[src/rtl/pwm_dtgen.sv]
// Centre-aligned three-phase PWM with double-buffered duty and per-leg dead-time.
// Carrier is an up/down counter; duty is applied at the valley, and a latched fault forces all gates off.

package pwm_dtgen_pkg;
  localparam int unsigned DUTY_W = 18;

  typedef struct packed {
    logic clk;
    logic rstn;
    logic ce;
  } clock_t;

  typedef struct packed {
    logic [2:0][DUTY_W-1:0] data;
    logic                   val;
  } ph_data_t;

  typedef enum logic [1:0] {
    SAFE = 2'd0,
    LOW  = 2'd1,
    DEAD = 2'd2,
    HIGH = 2'd3
  } gate_state_e;
endpackage

module pwm_dtgen
  import pwm_dtgen_pkg::*;
#(
  parameter int unsigned PERIOD   = 2500,
  parameter int unsigned DEADTIME = 50,
  parameter int unsigned CW       = DUTY_W  // must equal the width of duty.data elements
) (
  input  clock_t     clock,
  input  ph_data_t   duty,
  input  logic       enable,
  input  logic       fault,
  input  logic       fault_clr,
  output logic [2:0] pwm_h,
  output logic [2:0] pwm_l,
  output logic       sync,
  output logic       fault_latched
);

  localparam int unsigned CNTW = $clog2(PERIOD + 1);
  localparam int unsigned DW   = $clog2(DEADTIME) + 1;

  logic clk, rst_n;
  logic unused_ce;
  assign clk       = clock.clk;
  assign rst_n     = clock.rstn;
  assign unused_ce = clock.ce;

  logic [CNTW-1:0]        cnt_q, cnt_d;
  logic                   up_q, up_d;
  logic                   sync_q;
  logic                   wrap;
  logic [2:0][CW-1:0]     pend_q, cmp_q;
  logic                   pend_flag_q;
  logic [2:0]             ref_q, ref_d, ref_prev_q;
  logic                   flt_q;
  logic                   gate_off;
  gate_state_e            state_q [3];
  gate_state_e            state_d [3];
  logic [DW-1:0]          dcnt_q [3];
  logic [DW-1:0]          dcnt_d [3];

  function automatic logic [CW-1:0] clamp(input logic [CW-1:0] v);
    if (v[CW-1])               return '0;
    else if (v > CW'(PERIOD))  return CW'(PERIOD);
    else                       return v;
  endfunction

  // NOTE: every signal assigned in always_comb gets a default first, so no path leaves it unassigned (no latch).
  always_comb begin
    cnt_d = cnt_q;
    up_d  = up_q;
    if (up_q) begin
      if (cnt_q == CNTW'(PERIOD - 1)) begin
        cnt_d = CNTW'(PERIOD);
        up_d  = 1'b0;
      end else begin
        cnt_d = cnt_q + 1'b1;
      end
    end else begin
      cnt_d = cnt_q - 1'b1;
      if (cnt_q == CNTW'(1)) up_d = 1'b1;
    end
  end

  // The 1 -> 0 step of the carrier: shadow load point and sync source.
  assign wrap = !up_q && (cnt_q == CNTW'(1));

  always_comb begin
    ref_d = '0;
    for (int k = 0; k < 3; k++) begin
      ref_d[k] = up_q ? (CW'(cnt_q) <  cmp_q[k])
                      : (CW'(cnt_q) <= cmp_q[k]);
    end
  end

  // NOTE: sequential state uses non-blocking assignments so all registers update from pre-edge values.
  // NOTE: pend/cmp are a handful of flops, not a RAM, so they take a defined reset value like any register.
  always_ff @(posedge clk or negedge rst_n) begin
    if (!rst_n) begin
      cnt_q       <= '0;
      up_q        <= 1'b1;
      sync_q      <= 1'b0;
      pend_q      <= '0;
      cmp_q       <= '0;
      pend_flag_q <= 1'b0;
      ref_q       <= '0;
      ref_prev_q  <= '0;
      flt_q       <= 1'b0;
    end else begin
      cnt_q      <= cnt_d;
      up_q       <= up_d;
      sync_q     <= wrap;
      ref_q      <= ref_d;
      ref_prev_q <= ref_q;
      // A strobe on the load edge wins the flag, so the new value waits one more period.
      if (duty.val) begin
        for (int k = 0; k < 3; k++) pend_q[k] <= clamp(duty.data[k]);
        pend_flag_q <= 1'b1;
      end else if (wrap) begin
        pend_flag_q <= 1'b0;
      end
      if (wrap && pend_flag_q) cmp_q <= pend_q;
      if (fault)          flt_q <= 1'b1;
      else if (fault_clr) flt_q <= 1'b0;
    end
  end

  assign gate_off = !enable || flt_q || fault;

  always_comb begin
    for (int k = 0; k < 3; k++) begin
      state_d[k] = state_q[k];
      dcnt_d[k]  = dcnt_q[k];
      if (gate_off) begin
        state_d[k] = SAFE;
      end else begin
        unique case (state_q[k])
          SAFE: begin
            state_d[k] = DEAD;
            dcnt_d[k]  = '0;
          end
          LOW: if (ref_q[k]) begin
            state_d[k] = DEAD;
            dcnt_d[k]  = '0;
          end
          HIGH: if (!ref_q[k]) begin
            state_d[k] = DEAD;
            dcnt_d[k]  = '0;
          end
          DEAD: begin
            if (ref_q[k] != ref_prev_q[k]) begin
              dcnt_d[k] = '0;
            end else if (dcnt_q[k] == DW'(DEADTIME - 1)) begin
              state_d[k] = ref_q[k] ? HIGH : LOW;
            end else begin
              dcnt_d[k] = dcnt_q[k] + 1'b1;
            end
          end
          default: state_d[k] = SAFE;
        endcase
      end
    end
  end

  always_ff @(posedge clk or negedge rst_n) begin
    if (!rst_n) begin
      for (int k = 0; k < 3; k++) begin
        state_q[k] <= SAFE;
        dcnt_q[k]  <= '0;
      end
    end else begin
      for (int k = 0; k < 3; k++) begin
        state_q[k] <= state_d[k];
        dcnt_q[k]  <= dcnt_d[k];
      end
    end
  end

  always_comb begin
    pwm_h = '0;
    pwm_l = '0;
    for (int k = 0; k < 3; k++) begin
      pwm_h[k] = (state_q[k] == HIGH);
      pwm_l[k] = (state_q[k] == LOW);
    end
  end

  assign sync          = sync_q;
  assign fault_latched = flt_q;

endmodule

[config.mk]
export PLATFORM = asap7
export DESIGN_NAME = pwm_dtgen
export DESIGN_NICKNAME = d
export VERILOG_FILES = /design/src/rtl/pwm_dtgen.sv
export SDC_FILE = /design/constraint.sdc
export NUM_CORES = 1
export LEC_CHECK = 0
export ABC_AREA = 1
export BUFFER_PORTS_ARGS = -buffer_cell BUFx2_ASAP7_75t_R
export CORE_AREA = 2.5 2.5 22.1 22.3
export CORNER = TC
export CTS_BUF_LIST = BUFx4_ASAP7_75t_R
export CTS_CLUSTER_SIZE = 40
export DETAILED_ROUTE_END_ITERATION = 8
export DIE_AREA = 0 0 24.6 24.8
export PLACE_DENSITY = 0.56
export SYNTH_ARGS = -nofsm -noshare
export SYNTH_HDL_FRONTEND = slang
export SYNTH_SLANG_ARGS = --single-unit
[constraint.sdc]
# times in ps, capacitances in fF
create_clock -name clock -period 300 [get_ports clock]
set_input_delay 15 -clock clock [delete_from_list [all_inputs] [get_ports clock]]
set_output_delay 15 -clock clock [all_outputs]
set_load 0.5 [all_outputs]
==> flow_summary.ini, run 1 <==
[routing]
detail_route.wl_per_cell_um = 1.69
postRouteAntennaNets = 0
via_per_inst = 5.93
drcViolationCount = 0
drt-initial-drc-count = 169
totalWireLength_mm = 2.33
num_vias = 8147
dr.pass1.iters = 3

[synth]
synth_comb_area_leader = simple AND/OR/NAND/NOR gates
synthSimpleGateAreaFrac_pct = 25.6
synth_compound_area_share_pct = 21.0
yosysWarnings = 1
synth_adder_area_share_pct = 0.231
yosysUniqueCellTypes = 33
netlist_area_um2 = 113
syn-instance-count = 816
synth_area_per_cell_um2 = 0.139
ys_seq_elements = 121
ys_dominant_reg_cell = DFFASRHQNx1
yosys.area_share.xor_xnor_pct = 5.80
async_flop_share_pct = 100
yosysSeqAreaShare_pct = 40.4

[global_route]
m4_usage_pct = 4.50
overflow = 0
grt_max_degree = 43
grt_pass1_wl_mm = 3.77
grt_most_used_layer = M2
grt_pass1_vias = 8066
grtUsageTotal_pct = 4.99
gr-usage-m2_pct = 9.10
grt_use_m3_pct = 8.48

[placed_design]
hpwl_mm = 1.65
io_buffer_count = 66
gp_congestion = 0.541

[sta]
slew_violations = 0
grt_setup_unrepaired = false
whs_ps = -37.9
relSlewSlack_pct = 57.7
fin_skew_ps = 7.54
fin_crit_ps = 289
setup_violations = 0
post-route-period-util_pct = 96.3
max_freq_ghz = 3.46
hold_violations = 121
setup_tns_ps = 0
worst_pin_slew_ps = 135

[setup_path]
start_kind = flop
endpoint_kind = flop
reg2reg_from = cnt_q[6]
r2r_slack_ps = 11
critical_path_required_ps = 369
worstPathArrival_ps = 358
crit_fanout = 42
ff2ff_path_depth = 6
regToRegEndpoint = cmp_q[40]
path_class = reg2reg

[floorplanning]
floorplan.die_area_um2 = 610
num_io_pins = 69
rows = 72
start_util_pct = 29.8
die_x_um = 24.6
core-area_um2 = 380
die_y_um = 24.8

[layout]
fin_util_pct = 39.2
syn_to_final_growth_pct = 31.3
finalNetCount = 1262
insertedDiodeCount = 0
drive_gt1_share_pct = 34.3

[run]
maxCapViolations = 0

[hold_path]
hold_path.class = clk2async

[power]
power_leakage_uw = 0.120
powerDensity_nw_per_um2 = 8190
peakVddDrop_uv = 3230

[clock_tree]
clock_latency_ps = 80
path_clk_slew_ps = 26
cts_resized = 0
cts_tree = built

[outcome]
violations = negative hold slack
status = complete, but fails checks
Yosys cell counts (2+ instances only):
master | instances | area (µm²)
MAJx2 | 2 | 0.262
OA21x2 | 5 | 0.510
OR3x1 | 5 | 0.437
AOI22x1 | 6 | 0.875
OAI22x1 | 20 | 2.92
AND2x2 | 20 | 1.75
NOR2x1 | 87 | 7.61
BUFx12f | 2 | 0.525
NAND3x1 | 10 | 1.60
BUFx3 | 6 | 0.525
BUFx2 | 20 | 1.46
NAND2x1 | 122 | 10.7
DFFASRHQNx1 | 121 | 45.9
AND3x1 | 23 | 2.01
INVx1 | 99 | 4.33
OR2x2 | 18 | 1.57
XOR2x2 | 19 | 3.05
AO22x1 | 2 | 0.262
NOR3x1 | 8 | 1.28
OR4x1 | 3 | 0.306
AO21x1 | 36 | 3.15
BUFx6f | 7 | 1.02
NAND2x2 | 5 | 0.729
XNOR2x2 | 22 | 3.53
AND4x1 | 7 | 0.714
OAI21x1 | 111 | 12.9
AOI21x1 | 24 | 2.80
layout by cell type, fill, tap and decap left out, types with 5 or more instances in the layout:
cell type     instances
NAND2x2               5
NAND3x1              10
OAI22x1              20
BUFx6f                5
BUFx4                34
BUFx3                31
NOR3x1                8
INVx1                99
OR2x2                18
TIEHIx1             121
OAI21x1             111
NOR2x1               87
OR3x1                 5
AO21x1               36
AND3x1               23
AND4x1                7
XNOR2x2              22
NAND2x1             122
AOI22x1               6
CKINVDCx5p33          5
OA21x2                5
XOR2x2               19
AND2x2               20
AOI21x1              24
DFFASRHQNx1         121
BUFx2               227
INVx5                 7
state kept, by name (all words and copies together), names as in the netlist:
name,flops
cmp_q,36
pend_q,36
dcnt_q,21
cnt_q,12
state_q,6
ref_prev_q,3
ref_q,3
fault_latched,1
pend_flag_q,1
sync,1
up_q,1
stage by stage:
| step | worst slack [ps] | std cells | power [µW] | instance area (µm²) | hold WS, ps |
|---|---|---|---|---|---|
| after floorplan | 15.8 | 936 | 379 | 119 | -26.7 |
| after global placement | 26.6 | 1146 | 402 | 128 | -26.7 |
| after detailed placement | 24.6 | 1146 | 402 | 128 | -26.7 |
| after CTS | 20.4 | 1362 | 1240 | 148 | -37.6 |
| after global routing | 1.90 | 1373 | 1300 | 149 | -37.5 |
| final | 11.0 | 1373 | 1220 | 149 | -37.9 |
final cells by class:
type                       count  area (µm²)
sequential                   121        45.9
multi-input combinational    559        59.6
tie                          121        5.29
clock inverter                30        5.92
inverter                     100        4.39
tap                          144        4.20
clock buffer                  34        3.47
fill                        1847         231
timing repair buffer         264        20.2
where the power goes:
part           leakage (µW)  switching, µW  internal [µW]
sequential           0.0183           8.96            308
clock               0.00848            522            275
combinational        0.0934           54.0           53.1
total                 0.120            585            636
what timing repair did:
item | in CTS | in global routing
setup endpoints to repair | 0 | 4
hold endpoints to repair | 42 | 9
setup buffers | 0 | 2
hold buffers | 152 | 9
worst max path at each step:
stage	cells past startpoint	slack, ps	startpoint	to
4_1_cts	7	20	cnt_q[0]	cmp_q[40]
2_1_floorplan	6	16	ref_q[0]	dcnt_q[16]
6_report	6	11	cnt_q[6]	cmp_q[40]
5_1_grt	8	2	cnt_q[2]	cmp_q[39]
3_3_place_gp	8	27	state_q[5]	dcnt_q[20]
3_5_place_dp	8	25	state_q[5]	dcnt_q[18]
worst max-delay path, stage by stage, from the launching register on:
cell         delay (ps)
DFFASRHQNx1          89
AND4x1               41
AND3x1               35
NAND2x2              14
BUFx10               33
NAND2x1              29
OAI21x1              14
logic make-up after synthesis:
family	Yosys count
buffers and inverters	135
other	1
AOI/OAI and AO/OA	206
DFF	121
xor gates and xnor gates	41
and+or+nand+nor	310
adders and majority gates	2
routing by layer:
metal | wire length [µm] | vias to the layer above
M2 | 869 | 4372
M7 | 0 | -
M3 | 1060 | 375
M6 | 0 | 0
M5 | 96 | 0
M4 | 296 | 108
M1 | - | 3292
(Power assumes the default switching activity.)
==> run 2: changes to the inputs <==
==> constraint.sdc (replaced) <==
# times in ps, capacitances in fF
create_clock -name clock -period 330 [get_ports clock]
set_input_delay 16.5 -clock clock [delete_from_list [all_inputs] [get_ports clock]]
set_output_delay 16.5 -clock clock [all_outputs]
set_load 0.5 [all_outputs]
==> flow_summary.ini, run 2 (same netlist as run 1, synthesis figures left out) <==
[global_route]
grt_pass1_vias = 8071
grt_max_degree = 57
grt_pass1_wl_mm = 3.77
overflow = 0
grtUsageTotal_pct = 4.99

[setup_path]
critical_path_required_ps = 401
worstPathArrival_ps = 381
start_kind = flop
crit_fanout = 38
endpoint_kind = flop
worst-path-buf-inv = 2
cp_common_cell = BUFx6f
max_stage_delay_ps = 87
crit_slowest_cell = DFFASRHQNx1
path_class = reg2reg
path_cells = BUFx6f, AND4x1, AND3x1, NAND2x2, BUFx6f, NAND2x1, OAI21x1
crit_family = simple AND/OR/NAND/NOR gates

[clock_tree]
postCtsSetupBuffers = 0
clock_latency_ps = 80
cts_tree = built
path_clk_slew_ps = 25

[routing]
wl_m2_um = 869
detail_route.wl_per_cell_um = 1.70
via_per_inst = 5.91
totalWireLength_mm = 2.31
postRouteAntennaNets = 0
drt-initial-drc-count = 129
dr.pass1.iters = 3
wl_m3_mm = 1.05
num_vias = 8022
wl_m4_um = 285
drcViolationCount = 0

[power]
powerDensity_nw_per_um2 = 7310
peakVddDrop_uv = 3290
power_leakage_uw = 0.117

[outcome]
violations = negative hold slack
status = complete, but fails checks

[sta]
worst_pin_slew_ps = 155
fin_crit_ps = 309
grt_setup_unrepaired = false
setup_violations = 0
slew_violations = 0
fin_skew_ps = 8.09
setup_tns_ps = 0
post-route-period-util_pct = 93.8
relSlewSlack_pct = 51.5
whs_ps = -39.1
hold_violations = 121
max_freq_ghz = 3.23

[layout]
insertedDiodeCount = 0
stdcell_area_um2 = 146
largest_registers = cmp_q (36), pend_q (36), dcnt_q (21)
syn_to_final_growth_pct = 28.8
final_cell_mix = 224 x BUFx2, 122 x NAND2x1, 121 x DFFASRHQNx1, 121 x TIEHIx1, 111 x OAI21x1
final_common_cell = BUFx2
fillers = 1878
drive_gt1_share_pct = 33.5
finalNetCount = 1246

[floorplanning]
die_y_um = 24.8
core-area_um2 = 380
floorplan.die_area_um2 = 610
rows = 72
start_util_pct = 29.8
die_x_um = 24.6
num_io_pins = 69

[placed_design]
hpwl_mm = 1.65
gp_congestion = 0.534
place_area_um2 = 127
io_buffer_count = 66

[hold_path]
hold_path.class = clk2async

[run]
maxCapViolations = 0
==> run 2: stage by stage <==
step / worst slack, ps / std cells / utilization (%) / power (µW)
finish: 20.6 / 1357 / 38.5 / 1070
global route: 14.0 / 1357 / 38.5 / 1140
CTS: 25.4 / 1354 / 38.4 / 1090
detailed placement: 29.3 / 1135 / 33.3 / 365
global placement: 36.8 / 1135 / 33.3 / 365
floorplan: 45.8 / 936 / - / 344
==> run 2: final timing paths <==
path | from | endpoint | slack [ps] | cells after the start
max in group asynchronous | clock[1] | up_q | 330 | 2
setup reg to reg | cnt_q[1] | cmp_q[22] | 21 | 7
hold / removal | clock[1] | dcnt_q[3] | -39 | 2
min in group clock | duty[35] | pend_q[28] | 9 | 6
hold reg to reg | pend_q[24] | cmp_q[24] | 51 | 1
setup / recovery | cnt_q[1] | cmp_q[22] | 21 | 7
==> run 2: report_power, final <==
group / switching [µW] / internal [µW]
clock: 444 / 242
combinational: 47.8 / 46.1
sequential: 8.74 / 280
total: 501 / 568
==> run 2: area by class of cell <==
| cell class | instances | area, µm² | area share [%] |
|---|---|---|---|
| multi-input combinational | 559 | 59.6 | 40.8 |
| sequential | 121 | 45.9 | 31.4 |
| timing repair buffer | 248 | 18.7 | 12.8 |
| tie | 121 | 5.29 | 3.62 |
| clock inverter | 29 | 4.48 | 3.06 |
| inverter | 100 | 4.39 | 3.00 |
| tap | 144 | 4.20 | 2.87 |
| clock buffer | 35 | 3.57 | 2.44 |
==> run 2: layer usage <==
metal	vias up	share of wire [%]	global-route usage, %
M1	3260	-	-
M2	4304	38	9.09
M3	349	46	8.53
M4	109	12	4.33
M5	0	4.4	3.01
M6	0	0	0
M7	-	0	0
==> run 2: timing repair <==
action | CTS | global route
endpoints found under the hold margin | 43 | 8
endpoints found under the setup margin | 0 | 0
resized for setup | 0 | 0
hold buffers | 155 | 3
==> run 3: changes to the inputs <==
--- a/config.mk
+++ b/config.mk
@@ -14,6 +14,7 @@
 export DETAILED_ROUTE_END_ITERATION = 8
 export DIE_AREA = 0 0 24.6 24.8
 export PLACE_DENSITY = 0.56
+export RECOVER_POWER = 50
 export SYNTH_ARGS = -nofsm -noshare
 export SYNTH_HDL_FRONTEND = slang
 export SYNTH_SLANG_ARGS = --single-unit
==> constraint.sdc (replaced) <==
# times in ps, capacitances in fF
create_clock -name clock -period 330 [get_ports clock]
set_input_delay 16.5 -clock clock [delete_from_list [all_inputs] [get_ports clock]]
set_output_delay 16.5 -clock clock [all_outputs]
set_load 5 [all_outputs]
==> flow_summary.ini, run 3 (same netlist as run 1, synthesis figures left out) <==
[clock_tree]
postCtsSetupBuffers = 0
clock_latency_ps = 80
hold_buffers = 155
path_clk_slew_ps = 25
cts_resized = 0
cts_tree = built

[setup_path]
worst-path-buf-inv = 2
path_class = reg2reg
ff2ff_path_depth = 7
start_kind = flop
r2r_slack_ps = 21
regToRegEndpoint = cmp_q[22]
crit_family = simple AND/OR/NAND/NOR gates
critical_path_required_ps = 401
max_stage_delay_ps = 87
cp_common_cell = BUFx6f
path_cells = BUFx6f, AND4x1, AND3x1, NAND2x2, BUFx6f, NAND2x1, OAI21x1
endpoint_kind = flop
worst-path-stages = 7
worstPathArrival_ps = 381
reg2reg_from = cnt_q[1]
crit_slowest_cell = DFFASRHQNx1
crit_fanout = 38

[power]
power.total_uw = 1030
peakVddDrop_uv = 3160
powerDensity_nw_per_um2 = 7080
power_leakage_uw = 0.116

[global_route]
grt_pass1_wl_mm = 3.77
overflow = 0
grt_max_degree = 57
grtUsageTotal_pct = 4.99
grt_pass1_vias = 8071

[floorplanning]
floorplan.die_area_um2 = 610
die_y_um = 24.8
core-area_um2 = 380
start_util_pct = 29.8
num_io_pins = 69
die_x_um = 24.6
rows = 72

[routing]
wl_m4_um = 283
drcViolationCount = 0
wl_m2_um = 872
via_per_inst = 5.92
drt-initial-drc-count = 122
num_vias = 8027
totalWireLength_mm = 2.31
detail_route.wl_per_cell_um = 1.70
dr.pass1.iters = 3
postRouteAntennaNets = 0
wl_m3_mm = 1.05

[placed_design]
hpwl_mm = 1.65
gp_congestion = 0.534
place_area_um2 = 127
io_buffer_count = 66

[sta]
whs_ps = -32.9
worst_pin_slew_ps = 155
slew_violations = 0
hold_violations = 121
relSlewSlack_pct = 51.5
grt_setup_unrepaired = false
fin_skew_ps = 8.07
post-route-period-util_pct = 93.8
fin_crit_ps = 309
setup_tns_ps = 0
setup_violations = 0
max_freq_ghz = 3.23

[layout]
stdcell_area_um2 = 146
finalNetCount = 1246
syn_to_final_growth_pct = 28.4
insertedDiodeCount = 0
final_cell_mix = 241 x BUFx2, 122 x NAND2x1, 121 x DFFASRHQNx1, 121 x TIEHIx1, 111 x OAI21x1
fillers = 1885
final_common_cell = BUFx2
largest_registers = cmp_q (36), pend_q (36), dcnt_q (21)
fin_util_pct = 38.3
drive_gt1_share_pct = 33.5

[hold_path]
hold_path.class = clk2async

[run]
maxCapViolations = 0

[outcome]
violations = negative hold slack
status = complete, but fails checks
[run 3: worst max path at each step]
stage               slack, ps    endpoint  startpoint
finish                     21   cmp_q[22]    cnt_q[1]
global route               14   dcnt_q[0]   dcnt_q[1]
CTS                        25   dcnt_q[5]   dcnt_q[1]
detailed placement         29   dcnt_q[5]   dcnt_q[1]
global placement           37   dcnt_q[4]   dcnt_q[1]
floorplan                  38  dcnt_q[16]  state_q[5]
[run 3: per-layer routing]
metal,GRT usage (%),up-vias,part of all wire (%)
M7,0,-,0
M6,0,0,0
M5,3.01,0,4.4
M4,4.33,107,12
M3,8.53,341,46
M2,9.09,4319,38
M1,-,3260,-
[run 3: stage by stage]
step / setup WS, ps / instances
final: 20.6 / 1357
after floorplan: 37.7 / 936
after CTS: 25.4 / 1354
after detailed placement: 29.3 / 1135
after global placement: 36.8 / 1135
after global routing: 14.0 / 1357
[run 3: worst reg2reg max path: cells and delay by family (launching register included)]
| kind | cells | stage delay (ps) |
|---|---|---|
| buffers and inverters | 2 | 64 |
| and+or+nand+nor | 4 | 135 |
| DFF | 1 | 87 |
| AOI/OAI and AO/OA | 1 | 15 |
[run 3: area by class of cell]
class                      instances  area [µm²]  area share (%)
multi-input combinational        559        59.6            40.9
tie                              121        5.29            3.63
tap                              144        4.20            2.88
clock inverter                    29        4.48            3.07
clock buffer                      35        3.08            2.11
timing repair buffer             248        18.7            12.9
inverter                         100        4.39            3.01
sequential                       121        45.9            31.5
[run 3: report_power, final]
part / internal [µW] / total (µW) / switching (µW) / leakage (µW)
Clock: 204 / 649 / 445 / 0.00689
Sequential: 280 / 288 / 8.76 / 0.0183
Combinational: 46.1 / 94.4 / 48.3 / 0.0905
Total: 529 / 1030 / 502 / 0.116
